===== config.mk =====
export PLATFORM = ihp-sg13g2
export DESIGN_NAME = iob_uart_tx_arb
export DESIGN_NICKNAME = d
export VERILOG_FILES = /design/src/rtl/iob_uart_pkg.sv /design/src/rtl/iob_rr_pick.sv /design/src/rtl/iob_uart_tx_arb.sv
export SDC_FILE = /design/constraint.sdc
export NUM_CORES = 1
export LEC_CHECK = 0
export ABC_AREA = 1
export ABC_CLOCK_PERIOD_IN_PS = 2100
export BUFFER_PORTS_ARGS = -buffer_cell sg13g2_buf_2
export CAP_MARGIN = 20
export CORE_MARGIN = 20
export CORE_UTILIZATION = 55
export DETAILED_ROUTE_END_ITERATION = 7
export GPL_ROUTABILITY_DRIVEN = 0
export PLACE_DENSITY_LB_ADDON = 0.1
export REMOVE_ABC_BUFFERS = 1
export SLEW_MARGIN = 10
export SYNTH_ARGS = -nofsm -noshare
export SYNTH_HDL_FRONTEND = slang
export SYNTH_SLANG_ARGS = --single-unit

===== constraint.sdc =====
create_clock -name clk_i -period 2.1 [get_ports clk_i]
set_input_delay 0.42 -clock clk_i [delete_from_list [all_inputs] [get_ports clk_i]]
set_output_delay 0.42 -clock clk_i [all_outputs]
set_load 0.005 [all_outputs]

===== src/rtl/iob_uart_pkg.sv =====
// Shared definitions for the UART transmit-side blocks: arbiter FSM encoding and default byte width.
package iob_uart_pkg;

  localparam int unsigned UART_DATA_W = 8;

  typedef enum logic [1:0] {
    ST_IDLE = 2'd0,
    ST_SEND = 2'd1,
    ST_WAIT = 2'd2,
    ST_HOLD = 2'd3
  } arb_state_e;

endpackage


===== src/rtl/iob_rr_pick.sv =====
// Combinational round-robin picker: first set request at or after ptr_i, wrapping modulo N_REQ.
module iob_rr_pick #(
  parameter int unsigned N_REQ = 4,
  parameter int unsigned IDX_W = 2
) (
  input  logic [N_REQ-1:0] req_i,
  input  logic [IDX_W-1:0] ptr_i,
  output logic [N_REQ-1:0] onehot_o,
  output logic [IDX_W-1:0] idx_o,
  output logic             any_o
);

  logic [IDX_W:0] cand;

  always_comb begin
    cand     = '0;
    idx_o    = '0;
    any_o    = 1'b0;
    // Scan from the far end so the nearest candidate to ptr_i is written last and wins.
    for (int i = N_REQ - 1; i >= 0; i--) begin
      cand = {1'b0, ptr_i} + (IDX_W + 1)'(i);
      if (cand >= (IDX_W + 1)'(N_REQ)) begin
        cand = cand - (IDX_W + 1)'(N_REQ);
      end
      if (req_i[cand[IDX_W-1:0]]) begin
        idx_o = cand[IDX_W-1:0];
        any_o = 1'b1;
      end
    end
    onehot_o = any_o ? (N_REQ'(1) << idx_o) : '0;
  end

endmodule


===== src/rtl/iob_uart_tx_arb.sv =====
// Packet-granular round-robin arbiter sharing one uart_core transmitter among N_REQ byte streams.
module iob_uart_tx_arb
  import iob_uart_pkg::*;
#(
  parameter int unsigned N_REQ  = 4,
  parameter int unsigned DATA_W = UART_DATA_W,
  parameter int unsigned TMO_W  = 16
) (
  input  logic                    clk_i,
  input  logic                    rst_n_i,
  input  logic                    rst_soft_i,
  input  logic                    arb_en_i,
  input  logic [TMO_W-1:0]        tmo_cycles_i,
  input  logic [N_REQ-1:0]        req_valid_i,
  input  logic [N_REQ*DATA_W-1:0] req_data_i,
  input  logic [N_REQ-1:0]        req_last_i,
  output logic [N_REQ-1:0]        req_ready_o,
  output logic [N_REQ-1:0]        grant_o,
  input  logic                    tx_ready_i,
  output logic [DATA_W-1:0]       tx_data_o,
  output logic                    tx_wr_o,
  output logic                    tmo_evt_o
);

  localparam int unsigned IDX_W = (N_REQ > 1) ? $clog2(N_REQ) : 1;

  arb_state_e         state_q, state_d;
  logic [N_REQ-1:0]   grant_q, grant_d;
  logic [IDX_W-1:0]   owner_q, owner_d;
  logic [IDX_W-1:0]   ptr_q, ptr_d;
  logic [DATA_W-1:0]  tx_data_q, tx_data_d;
  logic               tx_wr_q, tx_wr_d;
  logic               tmo_evt_q, tmo_evt_d;
  logic [TMO_W-1:0]   stall_q, stall_d;
  logic               last_q, last_d;

  logic [N_REQ-1:0]   pick_onehot;
  logic [IDX_W-1:0]   pick_idx;
  logic               pick_any;
  logic [DATA_W-1:0]  req_bytes [N_REQ];
  logic               owner_valid;
  logic               owner_last;
  logic [IDX_W-1:0]   next_ptr;
  logic               tmo_hit;
  logic               in_reset;

  iob_rr_pick #(
    .N_REQ (N_REQ),
    .IDX_W (IDX_W)
  ) u_pick (
    .req_i    (req_valid_i),
    .ptr_i    (ptr_q),
    .onehot_o (pick_onehot),
    .idx_o    (pick_idx),
    .any_o    (pick_any)
  );

  for (genvar gi = 0; gi < N_REQ; gi++) begin : g_bytes
    assign req_bytes[gi] = req_data_i[gi*DATA_W +: DATA_W];
  end

  assign in_reset    = !rst_n_i || rst_soft_i;
  assign owner_valid = req_valid_i[owner_q];
  assign owner_last  = req_last_i[owner_q];
  assign next_ptr    = (owner_q == IDX_W'(N_REQ - 1)) ? '0 : owner_q + 1'b1;
  assign tmo_hit     = (tmo_cycles_i != '0) && (stall_q >= tmo_cycles_i) && !owner_valid;

  // Gated by reset so a requester never believes a byte was taken in a cycle that drops it.
  assign req_ready_o = (state_q == ST_SEND && tx_ready_i && !in_reset) ? (grant_q & req_valid_i) : '0;
  assign grant_o     = grant_q;
  assign tx_data_o   = tx_data_q;
  assign tx_wr_o     = tx_wr_q;
  assign tmo_evt_o   = tmo_evt_q;

  always_comb begin
    state_d   = state_q;
    grant_d   = grant_q;
    owner_d   = owner_q;
    ptr_d     = ptr_q;
    tx_data_d = tx_data_q;
    tx_wr_d   = 1'b0;
    tmo_evt_d = 1'b0;
    stall_d   = stall_q;
    last_d    = last_q;
    case (state_q)
      ST_IDLE: begin
        if (arb_en_i && pick_any) begin
          grant_d = pick_onehot;
          owner_d = pick_idx;
          stall_d = '0;
          state_d = ST_SEND;
        end
      end
      ST_SEND: begin
        if (tx_ready_i && owner_valid) begin
          tx_data_d = req_bytes[owner_q];
          tx_wr_d   = 1'b1;
          last_d    = owner_last;
          stall_d   = '0;
          state_d   = ST_WAIT;
        end else if (tmo_hit) begin
          tmo_evt_d = 1'b1;
          grant_d   = '0;
          ptr_d     = next_ptr;
          state_d   = ST_IDLE;
        end else if (tx_ready_i && stall_q != '1) begin
          stall_d = stall_q + 1'b1;
        end
      end
      // The core needs a cycle to drop tx_ready after the strobe, so it is not sampled here.
      ST_WAIT: state_d = ST_HOLD;
      ST_HOLD: begin
        if (tx_ready_i) begin
          if (last_q) begin
            grant_d = '0;
            ptr_d   = next_ptr;
            state_d = ST_IDLE;
          end else begin
            state_d = ST_SEND;
          end
        end
      end
      default: state_d = ST_IDLE;
    endcase
  end

  always_ff @(posedge clk_i) begin
    if (in_reset) begin
      state_q   <= ST_IDLE;
      grant_q   <= '0;
      owner_q   <= '0;
      ptr_q     <= '0;
      tx_data_q <= '0;
      tx_wr_q   <= 1'b0;
      tmo_evt_q <= 1'b0;
      stall_q   <= '0;
      last_q    <= 1'b0;
    end else begin
      state_q   <= state_d;
      grant_q   <= grant_d;
      owner_q   <= owner_d;
      ptr_q     <= ptr_d;
      tx_data_q <= tx_data_d;
      tx_wr_q   <= tx_wr_d;
      tmo_evt_q <= tmo_evt_d;
      stall_q   <= stall_d;
      last_q    <= last_d;
    end
  end

endmodule


After elaboration in Yosys (flattened, before gate mapping)
Cells that the tools add are included.
- equality and inequality tests: 13
- bitwise gates (word level): 3
- reductions and logical operators: 24
- shift-type cells: 1
- order comparisons: 11
- multiplexer cells: 54
- add/subtract/negate cells: 9
- operators with widths (kind ; number):
    two-way mux 16 bit ; 4
    two-way mux 2 bit ; 17
    case mux 16 bit (2 select lines) ; 1
    two-way mux 4 bit ; 7
    adder 16 x 1 -> 16 bit, second input constant ; 1
    binary-select mux 8 bit (select 2 bit) ; 1
    >= comparator 16 bit ; 1
    two-way mux 8 bit ; 2
    inequality test 16 bit, second input constant ; 1
    nonzero test 16 bit ; 1
    less-than comparator 2 x 3 -> 1 bit, second input constant ; 5
    two-way mux 1 bit ; 13
    binary-select mux 1 bit (select 2 bit) ; 6
    >= comparator 3 bit, second input constant ; 4
    case mux 4 bit (3 select lines) ; 1
    inequality test 2 bit, second input constant ; 5
    case mux 2 bit (4 select lines) ; 1
    subtractor 2 x 1 -> 2 bit, second input constant ; 4
    logical AND 1 bit ; 7
    adder 2 x 2 -> 3 bit, second input constant ; 2
    == test 2 bit, second input constant ; 3
    inequality test 3 x 2 -> 1 bit, second input constant ; 2
    AND reduction 6 bit ; 1
    AND reduction 5 bit ; 1
    other kinds (20) ; 24
- logic and storage cells: 124
- output and inout port bits: 18
- flip-flop bits (word level): 37
- bits of input ports: 61

Depth between registers and ports, before layout
Gate-level depths: netlist of the first run.
- depth in word-level cells: 13
- gate-level depth with buffers: 20
- depth with buffers taken out: 19

Cells and area by module
Synthesis of the first run repeated with hierarchy kept, for this count alone.
- cells, all modules: 457
- area, all modules: 5383.1 um^2
- by module, submodules not included (module ; sequential area each (um^2) ; cells each ; times used ; area an instance (um^2)):
    iob_uart_tx_arb ; 1812.6 ; 405 ; 1 ; 4907.7
    iob_rr_pick ; 0.0 ; 52 ; 1 ; 475.4

Worst setup path after synthesis of the first run
No wires, ideal clock.
- path kind: in2reg
- start: input tmo_cycles_i[3]
- end: register stall_q[12]
- cell stages on the path: 19
- path buffers: 1
- path slack: 0.356 ns
- library setup time: 0.124 ns
- required time: 1.976 ns
- arrival time: 1.620 ns
- cells stage by stage: inv_1 > nor2_1 > nor2_1 > nor2_1 > nand2_1 > nand2_1 > nand2_1 > nand2_1 > nand2_1 > nand2_1 > nand2_1 > nand2_1 > nand2_1 > nand2_1 > nand2_1 > nand2_2 > buf_1 > nand3_1 > a21oi_1
- word-level cells in the longest chain between the ends: 5
- elaborated cells between the ends (all ways): 6
- those cells by class: order compare: 1; eq/ne: 1; reduce/logical: 4
- RTL lines (item ; line ; RTL):
    start: declaration ; iob_uart_tx_arb.sv:13 ; input logic [TMO_W-1:0] tmo_cycles_i,
    >= comparator 16 bit or nonzero test 16 bit (tied branches) ; iob_uart_tx_arb.sv:66 ; assign tmo_hit = (tmo_cycles_i != '0) && (stall_q >= tmo_cycles_i) && !owner_valid;
    logical AND 1 bit * (2 in a row) ; iob_uart_tx_arb.sv:66 ;
    inequality test 3 x 2 -> 1 bit (no source line) * ; - ;
    AND reduction 4 bit (no source line) * ; - ;
    end signal: assignment ; iob_uart_tx_arb.sv:146 ; stall_q <= stall_d;
    end: declaration ; iob_uart_tx_arb.sv:34 ; logic [TMO_W-1:0] stall_q, stall_d;
Every way passes the cells marked *; elsewhere a longest branch is shown, timed or not.
A chain may end at the register's enable or synchronous reset.

Worst setup path in the final report of the first run
- start: register stall_q[1]
- end: register stall_q[3]
- word-level cells in the longest chain between the ends: 5
- elaborated cells between the ends (all ways): 13
- those cells by class: add/sub: 1; order compare: 1; eq/ne: 3; mux: 4; reduce/logical: 4
- RTL lines (item ; line):
    adder 16 x 1 -> 16 bit or >= comparator 16 bit (tied branches) ; iob_uart_tx_arb.sv:107, iob_uart_tx_arb.sv:66
    two-way mux 16 bit or logical AND 1 bit (tied branches) ; iob_uart_tx_arb.sv:106, iob_uart_tx_arb.sv:66
    two-way mux 16 bit or logical AND 1 bit (tied branches) ; iob_uart_tx_arb.sv:101, iob_uart_tx_arb.sv:66
    two-way mux 16 bit or inequality test 3 x 2 -> 1 bit (tied branches) ; -
    case mux 16 bit (2 select lines) or AND reduction 4 bit (tied branches) ; -
Several ways; a longest one is shown, not always the timed one. The select of a mux whose other input is x is not followed.

==> results of run 1 <==
[final cells by class]
class | count | area share (%)
Sequential cell | 37 | 28.7
Clock buffer | 9 | 2.07
Multi-Input combinational cell | 316 | 44.7
Inverter | 67 | 5.80
Clock inverter | 3 | 0.259
Timing Repair Buffer | 104 | 14.2
Tie cell | 37 | 4.25
[stage by stage]
stage	std cells	area, sq um	worst slack (ns)
finish	573	6310	0.256
global route	573	6310	0.0692
CTS	573	6310	0.254
detailed placement	561	6170	0.0994
global placement	561	6170	0.230
floorplan	457	5270	0.120
[critical path, stage by stage, from the launching register on]
cell      delay [ns]
dfrbpq_1        0.22
nand2_2         0.10
nor3_2          0.11
nand4_1         0.16
nor3_2          0.12
nand4_1         0.17
nor3_2          0.15
nand3_1         0.10
nand2_1         0.06
nand2_2         0.08
nand2_2         0.08
buf_1           0.18
nand2_1         0.09
nor2b_1         0.10
[sequential cells by signal (all words and copies together), names as in the netlist, 2 cells and up]
name       flops
tx_data_o      8
ptr_q          2
grant_o        4
stall_q       16
owner_q        2
state_q        2
[cell families (layout without fill, tap and decap cells)]
kind of cell,Yosys count,after routing,synth area share [%]
and+or+nand+nor,217,217,34.9
AOI/OAI and AO/OA,86,86,15.5
buffers and inverters,84,183,9.96
DFF,37,37,35.2
muxes,9,9,3.17
xor gates and xnor gates,4,4,1.13
other,1,37,0.141
[path summary, 6_finish.rpt]
path                     from          end
setup / recovery   stall_q[1]   stall_q[3]
hold / removal    stall_q[12]  stall_q[12]
setup reg to reg   stall_q[1]   stall_q[3]
hold reg to reg   stall_q[12]  stall_q[12]
[layout by cell type, fill, tap and decap left out]
cell type and n:
a21o_1 1, a21oi_1 46, a22oi_1 9, and2_1 3
and3_1 1, buf_1 26, buf_2 78, buf_4 9
dfrbpq_1 37, inv_1 69, inv_2 1, mux2_1 9
nand2_1 84, nand2_2 7, nand2b_1 2, nand3_1 34
nand4_1 12, nor2_1 43, nor2b_1 16, nor3_1 9
nor3_2 3, nor4_1 2, o21ai_1 30, or2_1 1
tiehi 37, xnor2_1 4
[power by group through the flow]
stage	registers, uW	logic, uW	clock network, uW
after detailed placement	1000	241	0
final	991	245	328
after global placement	1000	233	0
after floorplan	1000	148	0
after CTS	991	243	337
after global routing	992	274	367
[per-layer routing]
metal	part of all wire (%)	routed length, um	vias up
Metal4	4.7	546	4
Metal3	42	4900	97
Metal1	-	-	1684
Metal5	0.17	20	-
Metal2	53	6160	1393
[Yosys cell counts (all sizes together)]
library cell and number:
a21oi 46, nand4 12, dfrbpq 37, and3 1, o21ai 30, inv 67, or2 1, nand3 34
mux2 9, buf 17, tiehi 1, a22oi 9, nor3 12, nand2b 2, nand2 91, a21o 1
nor4 2, nor2 43, xnor2 4, and2 3, nor2b 16
==> results.md, run 1 <==
* Mapped cell area at 5160 sq um
* Clk slew on worst S/H paths at 0.04 ns
* Via density per instance at 5.55
* Finished Core Util at 72.1%
* Final-layout worst hold slack at 0.320 ns
* Die Area at 18700 sq um
* Final Skew at 0.00597 ns
* Core Box Area at 8750 sq um
* GR peak layer: Metal2
* Syn. warnings at 1
* Max Slew Vio Count at 0
* Worst Path Max Fanout at 8
* Final setup TNS at 0 ns
* Final setup violation count at 0
* # fillers at 486
* Clk network pwr share at 21.0%
* Final hold vios at 0
* CTS Sinks at 37
* Max Cap Viol at 0
* Unrepaired setup endpoints after global routing: false
* Post-CTS setup buffers at 0
* Register-to-Register Path Depth at 13
* WP data required at 2.21 ns
* CP startpoint kind: register
* CTS H-Tree Depth at 3
* GRT Metal3 Usage at 12.8%
* Pwr dens at 248 nW/um^2
* DRC viols at 0
* Root buf cell: buf_4
* # port buffers at 78
* Fmax at 0.542 GHz
* Synth unique cells at 26
* Net Sw Power at 318 uW
* Drt total wl at 11600 um
* Worst Hold Depth at 2
* Multi-input logic area at 2820 sq um
* GR Util Metal2 at 22.7%
* Leakage at 0.172 uW
* Detailed Place HPWL at 9620 um
* Effective utilization at floorplan at 58.9%
* Critical setup path kind: register to register
* Antenna Cells at 0
* #FFs+latches synth at 37
* Area Growth Syn to Fin at 22.4%
* Slew HR at 89.5%
* Peak VDD IR at 0.00302 V
* Num CTS Buffers at 9
* Final ANT Viol Nets at 0
* Leading area contributor after synthesis: dfrbpq_1
* Post-Synthesis Cells at 438
* Max-fanout violation count at 0
* Bufs on Longest Clock Path at 2
* Top cells by area, synth: dfrbpq_1, nand2_1, a21oi_1
* Final min period at 1.84 ns
* CTS Hold Bufs at 0
* Grt ovf at 0
* Metal4 Resource Use GR at 0%
* Final nets at 633
* Worst-Margin Slew at 0.263 ns
* Share of post-route cells with drive strength above 1 at 17.1%
* Period utilisation layout at 87.8%
* Mean post-synth cell area at 11.8 sq um
* Vias in the first global route at 3077
* Crit path DAT at 1.95 ns
* Die Wd at 137 um
* Initial antenna violation count at 0
* Share of the synthesized area in the top cell type at 35.2%
* Post-synthesis sequential area ratio at 35.2%
* Outcome: finished, final reports clean
* Chip height at 137 um
* P_int at 1250 uW
* Worst skew pair latency at 0.22 ns
* Combinational Power Share at 15.7%
* FF+latch area at 1810 sq um
* Iter 0 DRT Violations at 214
* Detailed Routing Iterations Pass 1 at 6
* CTS resizes at 0
* Vias at 3178
* Sw frac at 20.3%
* First-pass GRT wire length at 18600 um
* Pwr Total at 1560 uW
* Pin count of the biggest net entering global routing at 9
* Worst min path class: register to register
* Tot GR Track Use at 8.55%
* Tap Count at 0
* Sequential power share at 63.3%
* CP endpoint kind: register
* Rows at 24
* WL per Instance at 20.3 um
* CTS tree: done
* Reg2reg setup slack at 0.26 ns
* I/O pin total at 79
No activity file was read; power rests on OpenSTA's default activity.
==> inputs of run 2 (changes only) <==
Settings changed: CAP_MARGIN 20 to 0, CORE_UTILIZATION 55 to 47, PLACE_DENSITY set to 0.68, PLACE_DENSITY_LB_ADDON 0.1 to not set.
==> results.md, run 2 (same netlist as run 1, synthesis figures left out) <==
* Vias in the first global route at 3152 (+2.4%)
* Root buf cell: buf_4
* Final setup TNS at 0 ns (unchanged)
* Final Skew at 0.00551 ns (-0.000455 ns)
* Drt total wl at 11100 um (-4.8%)
* # port buffers at 78 (unchanged)
* Via density per instance at 5.28 (-4.9%)
* Worst skew pair latency at 0.22 ns (about the same)
* Num CTS Buffers at 9 (unchanged)
* Finished Core Util at 59.8% (-12 points)
* Detailed Routing Iterations Pass 1 at 4 (-2)
* CTS resizes at 0 (unchanged)
* CP startpoint kind: register
* Pwr dens at 246 nW/um^2 (-0.54%)
* Final ANT Viol Nets at 0 (unchanged)
* Peak VDD IR at 0.00426 V (+41%)
* CTS Sinks at 37 (unchanged)
* DRC viols at 0 (unchanged)
* Bufs on Longest Clock Path at 2 (unchanged)
* Pwr Total at 1570 uW (about the same)
* Clk slew on worst S/H paths at 0.04 ns (about the same)
* Tap Count at 0 (unchanged)
* CTS tree: done
* Multi-input logic area at 2820 sq um (unchanged)
* WP data required at 2.21 ns (about the same)
* Unrepaired setup endpoints after global routing: false
* Final nets at 636 (+0.47%)
* Worst Path Max Fanout at 8 (unchanged)
* Initial antenna violation count at 0 (unchanged)
* Post-CTS setup buffers at 0 (unchanged)
* # fillers at 634 (+30%)
* Register-to-Register Path Depth at 13 (unchanged)
* CTS Hold Bufs at 0 (unchanged)
* I/O pin total at 79 (unchanged)
* Max reg flops at 16 (unchanged)
* Area Growth Syn to Fin at 23.2%
* CTS H-Tree Depth at 3 (unchanged)
* Commonest cells after routing, fill and taps aside: nand2_1, buf_2, inv_1
* Max Slew Vio Count at 0 (unchanged)
* Die Area at 21000 sq um (+12%)
* Iter 0 DRT Violations at 155 (-28%)
* Effective utilization at floorplan at 48.5% (-10 points)
* Most common library cell in the layout ignoring fill and taps: nand2_1
* Critical setup path kind: register to register
* Share of post-route cells with drive strength above 1 at 17.2% (+0.085 points)
* Period utilisation layout at 84.8% (-3.0 points)
* Antenna Cells at 0 (unchanged)
* Worst min path class: register to register
* Slew HR at 89.4% (about the same)
* Max Cap Viol at 0 (unchanged)
* CP endpoint kind: register
* Outcome: finished, final reports clean
* Final min period at 1.78 ns (-0.0627 ns)
* Leakage at 0.284 uW (+65%)
* Final hold vios at 0 (unchanged)
* FF+latch area at 1810 sq um (unchanged)
* Rows at 27 (+13%)
* Tot GR Track Use at 7.45% (-1.1 points)
* Largest reg by FF count: stall_q
* Crit path DAT at 1.89 ns (-0.06 ns)
* First-pass GRT wire length at 18400 um (-1.0%)
* Final setup violation count at 0 (unchanged)
* Vias at 3039 (-4.4%)
* Pin count of the biggest net entering global routing at 9 (unchanged)
* Detailed Place HPWL at 9290 um (-3.4%)
* Chip height at 145 um (+5.8%)
* Worst Hold Depth at 2 (unchanged)
* Core Box Area at 10600 sq um (+21%)
* WL per Instance at 19.2 um (-5.3%)
* Fmax at 0.561 GHz (+3.5%)
* Worst-Margin Slew at 0.265 ns (+0.00211 ns)
* Die Wd at 145 um (+5.8%)
* Max-fanout violation count at 0 (unchanged)
* Grt ovf at 0 (unchanged)
==> run 2: worst max-delay path, stage by stage, from the launching register on <==
cell,delay (ns)
dfrbpq_1,0.22
nand2_2,0.10
nor3_2,0.12
nand4_1,0.17
nor3_2,0.12
nand4_1,0.17
nor3_2,0.16
nand3_1,0.10
nand2_1,0.06
nand2_2,0.10
nand2_2,0.13
buf_8,0.11
nand2_1,0.05
nor2b_1,0.07
==> run 2: final cells by class <==
class                   count  area share (%)
clock buffers               9            2.06
clock inverters             3           0.257
inverters                  67            5.77
multi-input cells         316            44.4
flip-flops and latches     37            28.5
tie cells                  37            4.23
repair buffers            107            14.7
==> run 2: stage by stage <==
stage               instances  worst slack [ns]  cell area [sq um]  hold WS, ns
floorplan                 457             0.120               5270        0.291
global route              576            0.0790               6350        0.342
CTS                       576             0.289               6350        0.330
global placement          564             0.203               6210        0.311
finish                    576             0.319               6350        0.326
detailed placement        564             0.168               6210        0.318
==> run 2: per-layer routing <==
metal | routed length, um | track usage, %
Metal2 | 6130 | 19.7
Metal3 | 4660 | 11.2
Metal4 | 288 | 0
Metal5 | 0 | 0
==> run 2: final timing paths <==
check / from / slack (ns) / to
min: grant_o[3] / 0.33 / grant_o[3]
max reg2reg: stall_q[1] / 0.32 / stall_q[2]
max: stall_q[1] / 0.32 / stall_q[2]
min reg2reg: grant_o[3] / 0.33 / grant_o[3]
==> run 2: power breakdown <==
group	switching [uW]	total (uW)	internal (uW)
clock network	168	329	161
logic	135	246	111
registers	11.6	990	978
==> inputs of run 3 (changes only) <==
Settings changed: ABC_AREA 1 to 0, ABC_CLOCK_PERIOD_IN_PS 2100 to 1700, PLACE_DENSITY 0.68 to 0.69.
Clock period 2.1 ns to 1.7 ns, I/O delays scaled along.
==> results.md, run 3 <==
* Outcome: finished, final reports clean
* Mapped cell area at 4850 sq um (-5.9%)
* Post-Synthesis Cells at 331 (-24%)
* Crit path DAT at 1.73 ns (-0.16 ns)
* Post-CTS setup buffers at 0 (unchanged)
* Pwr dens at 311 nW/um^2 (+26%)
* Reg2reg setup slack at 0.06 ns (-0.26 ns)
* Bufs on Longest Clock Path at 2 (unchanged)
* Pwr Total at 1890 uW (+21%)
* Drt total wl at 11000 um (-1.1%)
* Initial antenna violation count at 0 (unchanged)
* Leakage at 0.268 uW (-5.6%)
* Max Cap Viol at 0 (unchanged)
* Final setup violation count at 0 (unchanged)
* CP startpoint kind: register
* Worst skew pair latency at 0.23 ns (about the same)
* CP endpoint kind: register
* Area Growth Syn to Fin at 25.6%
* CTS Hold Bufs at 0 (unchanged)
* Worst R2R End: stall_q[6]
* Max-fanout violation count at 0 (unchanged)
* Clk slew on worst S/H paths at 0.04 ns (about the same)
* Share of post-route cells with drive strength above 1 at 21.9% (+4.7 points)
* CTS resizes at 0 (unchanged)
* Max reg flops at 16 (unchanged)
* First-pass GRT wire length at 16800 um (-8.5%)
* Multi-input logic area at 2810 sq um (-0.39%)
* Via density per instance at 5.89 (+12%)
* Final hold vios at 0 (unchanged)
* Num CTS Buffers at 9 (unchanged)
* Worst R2R Start: owner_q[1]
* Max Slew Vio Count at 0 (unchanged)
* CTS tree: done
* Detailed Place HPWL at 8960 um (-3.5%)
* Final setup TNS at 0 ns (unchanged)
* Largest reg by FF count: stall_q
* Unrepaired setup endpoints after global routing: false
* Fmax at 0.611 GHz (+8.8%)
* Worst Hold Depth at 2 (unchanged)
* Iter 0 DRT Violations at 214 (+38%)
* Chip height at 142 um (-2.2%)
* CTS Sinks at 37 (unchanged)
* Finished Core Util at 61.2% (+1.5 points)
* Effective utilization at floorplan at 48.8% (+0.25 points)
* Crit path from: owner_q[1]
* Top cells by area, synth: dfrbpq_1, mux4_1, a21oi_1
* Worst Hold Launch: tx_data_o[1]
* Peak VDD IR at 0.00318 V (-25%)
* Leading area contributor after synthesis: dfrbpq_1
* Tot GR Track Use at 7.57% (+0.13 points)
* Detailed Routing Iterations Pass 1 at 5 (+1)
* Core Box Area at 9950 sq um (-6.4%)
* WP data required at 1.79 ns (-0.42 ns)
* Share of the synthesized area in the top cell type at 37.3% (+2.2 points)
* Critical setup path kind: register to register
* Antenna Cells at 0 (unchanged)
* Commonest cells after routing, fill and taps aside: buf_2, dfrbpq_1, tiehi
* Most frequent cell after synthesis: dfrbpq_1
* Die Area at 20100 sq um (-4.3%)
* Grt ovf at 0 (unchanged)
* Synth Flop Type: dfrbpq_1
* Pin count of the biggest net entering global routing at 9 (unchanged)
* Worst Path Max Fanout at 8 (unchanged)
* Post-synthesis sequential area ratio at 37.3% (+2.2 points)
* Worst min path class: register to register
* Root buf cell: buf_4
* # port buffers at 78 (unchanged)
* Worst-Margin Slew at 0.394 ns (+0.128 ns)
* Register-to-Register Path Depth at 8 (-5)
* WL per Instance at 23.1 um (+20%)
* #FFs+latches synth at 37 (unchanged)
* Slew HR at 84.3% (-5.1 points)
* Hold Path End: tx_data_o[1]
* Syn. warnings at 1 (unchanged)
* Synth top cells by count: dfrbpq_1, a21oi_1, nand2_1
* Final nets at 535 (-16%)
* Vias in the first global route at 2725 (-14%)
* # fillers at 537 (-15%)
* Most common library cell in the layout ignoring fill and taps: buf_2
* Tap Count at 0 (unchanged)
* Rows at 26 (-3.7%)
* Final Skew at 0.00564 ns (+0.000124 ns)
* CTS H-Tree Depth at 3 (unchanged)
* Synth unique cells at 35 (+35%)
* Die Wd at 142 um (-2.2%)
* Mean post-synth cell area at 14.7 sq um (+25%)
* Period utilisation layout at 96.3% (+11 points)
* Final ANT Viol Nets at 0 (unchanged)
* I/O pin total at 79 (unchanged)
* Final min period at 1.64 ns (-0.144 ns)
* Vias at 2799 (-7.9%)
* DRC viols at 0 (unchanged)
* FF+latch area at 1810 sq um (unchanged)
==> run 3: changes by cell type after synthesis, moves of 13 or more <==
cell      previous run  this run
nand2_1             84        33
nand2b_1             2        21
inv_1               66        22
nand3_1             34        12
nor2_1              43        24
a21oi_1             46        33
==> run 3: cells by family after synthesis <==
logic type / synth area share, %
compound gates: 17.9
buf+inv: 4.56
xor+xnor: 0.598
mux: 8.60
other cells: 0.150
simple gates: 30.8
flops: 37.3
==> run 3: per-stage QoR <==
| step | instance area [sq um] | setup slack, ns | hold slack, ns | cells |
|---|---|---|---|---|
| after floorplan | 5010 | 0.0967 | 0.285 | 358 |
| after global placement | 5950 | 0.0165 | 0.286 | 463 |
| after detailed placement | 5950 | -0.0297 | 0.292 | 463 |
| after CTS | 6100 | 0.0785 | 0.303 | 475 |
| after global routing | 6100 | 0.000157 | 0.315 | 475 |
| final | 6100 | 0.0625 | 0.299 | 475 |
==> run 3: area by class of cell <==
| cell class | instances | share of cell area (%) |
|---|---|---|
| inverters | 22 | 1.96 |
| clock buffers | 9 | 2.14 |
| tie cells | 37 | 4.40 |
| multi-input cells | 262 | 46.1 |
| repair buffers | 105 | 15.4 |
| clock inverters | 3 | 0.268 |
| flip-flops and latches | 37 | 29.7 |
==> run 3: how the worst max path moves through the flow <==
stage | endpoint | slack, ns | cells past startpoint
floorplan | stall_q[14] | 0.1 | 8
CTS | stall_q[8] | 0.08 | 8
global placement | stall_q[10] | 0.02 | 10
global route | stall_q[11] | 0.0002 | 8
finish | stall_q[6] | 0.06 | 8
detailed placement | stall_q[15] | -0.03 | 9
==> run 3: report_power, final <==
group | switching, uW | total [uW] | internal, uW
clock network | 210 | 409 | 199
registers | 26.5 | 1250 | 1220
logic | 126 | 240 | 114
total | 362 | 1890 | 1530
==> run 3: layer usage <==
metal	up-vias	track usage, %	routed length (um)
Metal3	63	11.8	4830
Metal5	-	0	52
Metal2	1252	19.4	5760
Metal4	7	0	314
Metal1	1477	-	-
==> run 3: critical path, cell delays in order (launching register included) <==
cell and delay (ns):
dfrbpq_1 0.26, mux4_1 0.36, nor3_1 0.19, nand4_1 0.15
a21o_1 0.14, nand3b_1 0.09, nand2_2 0.12, buf_8 0.12
a22oi_1 0.08
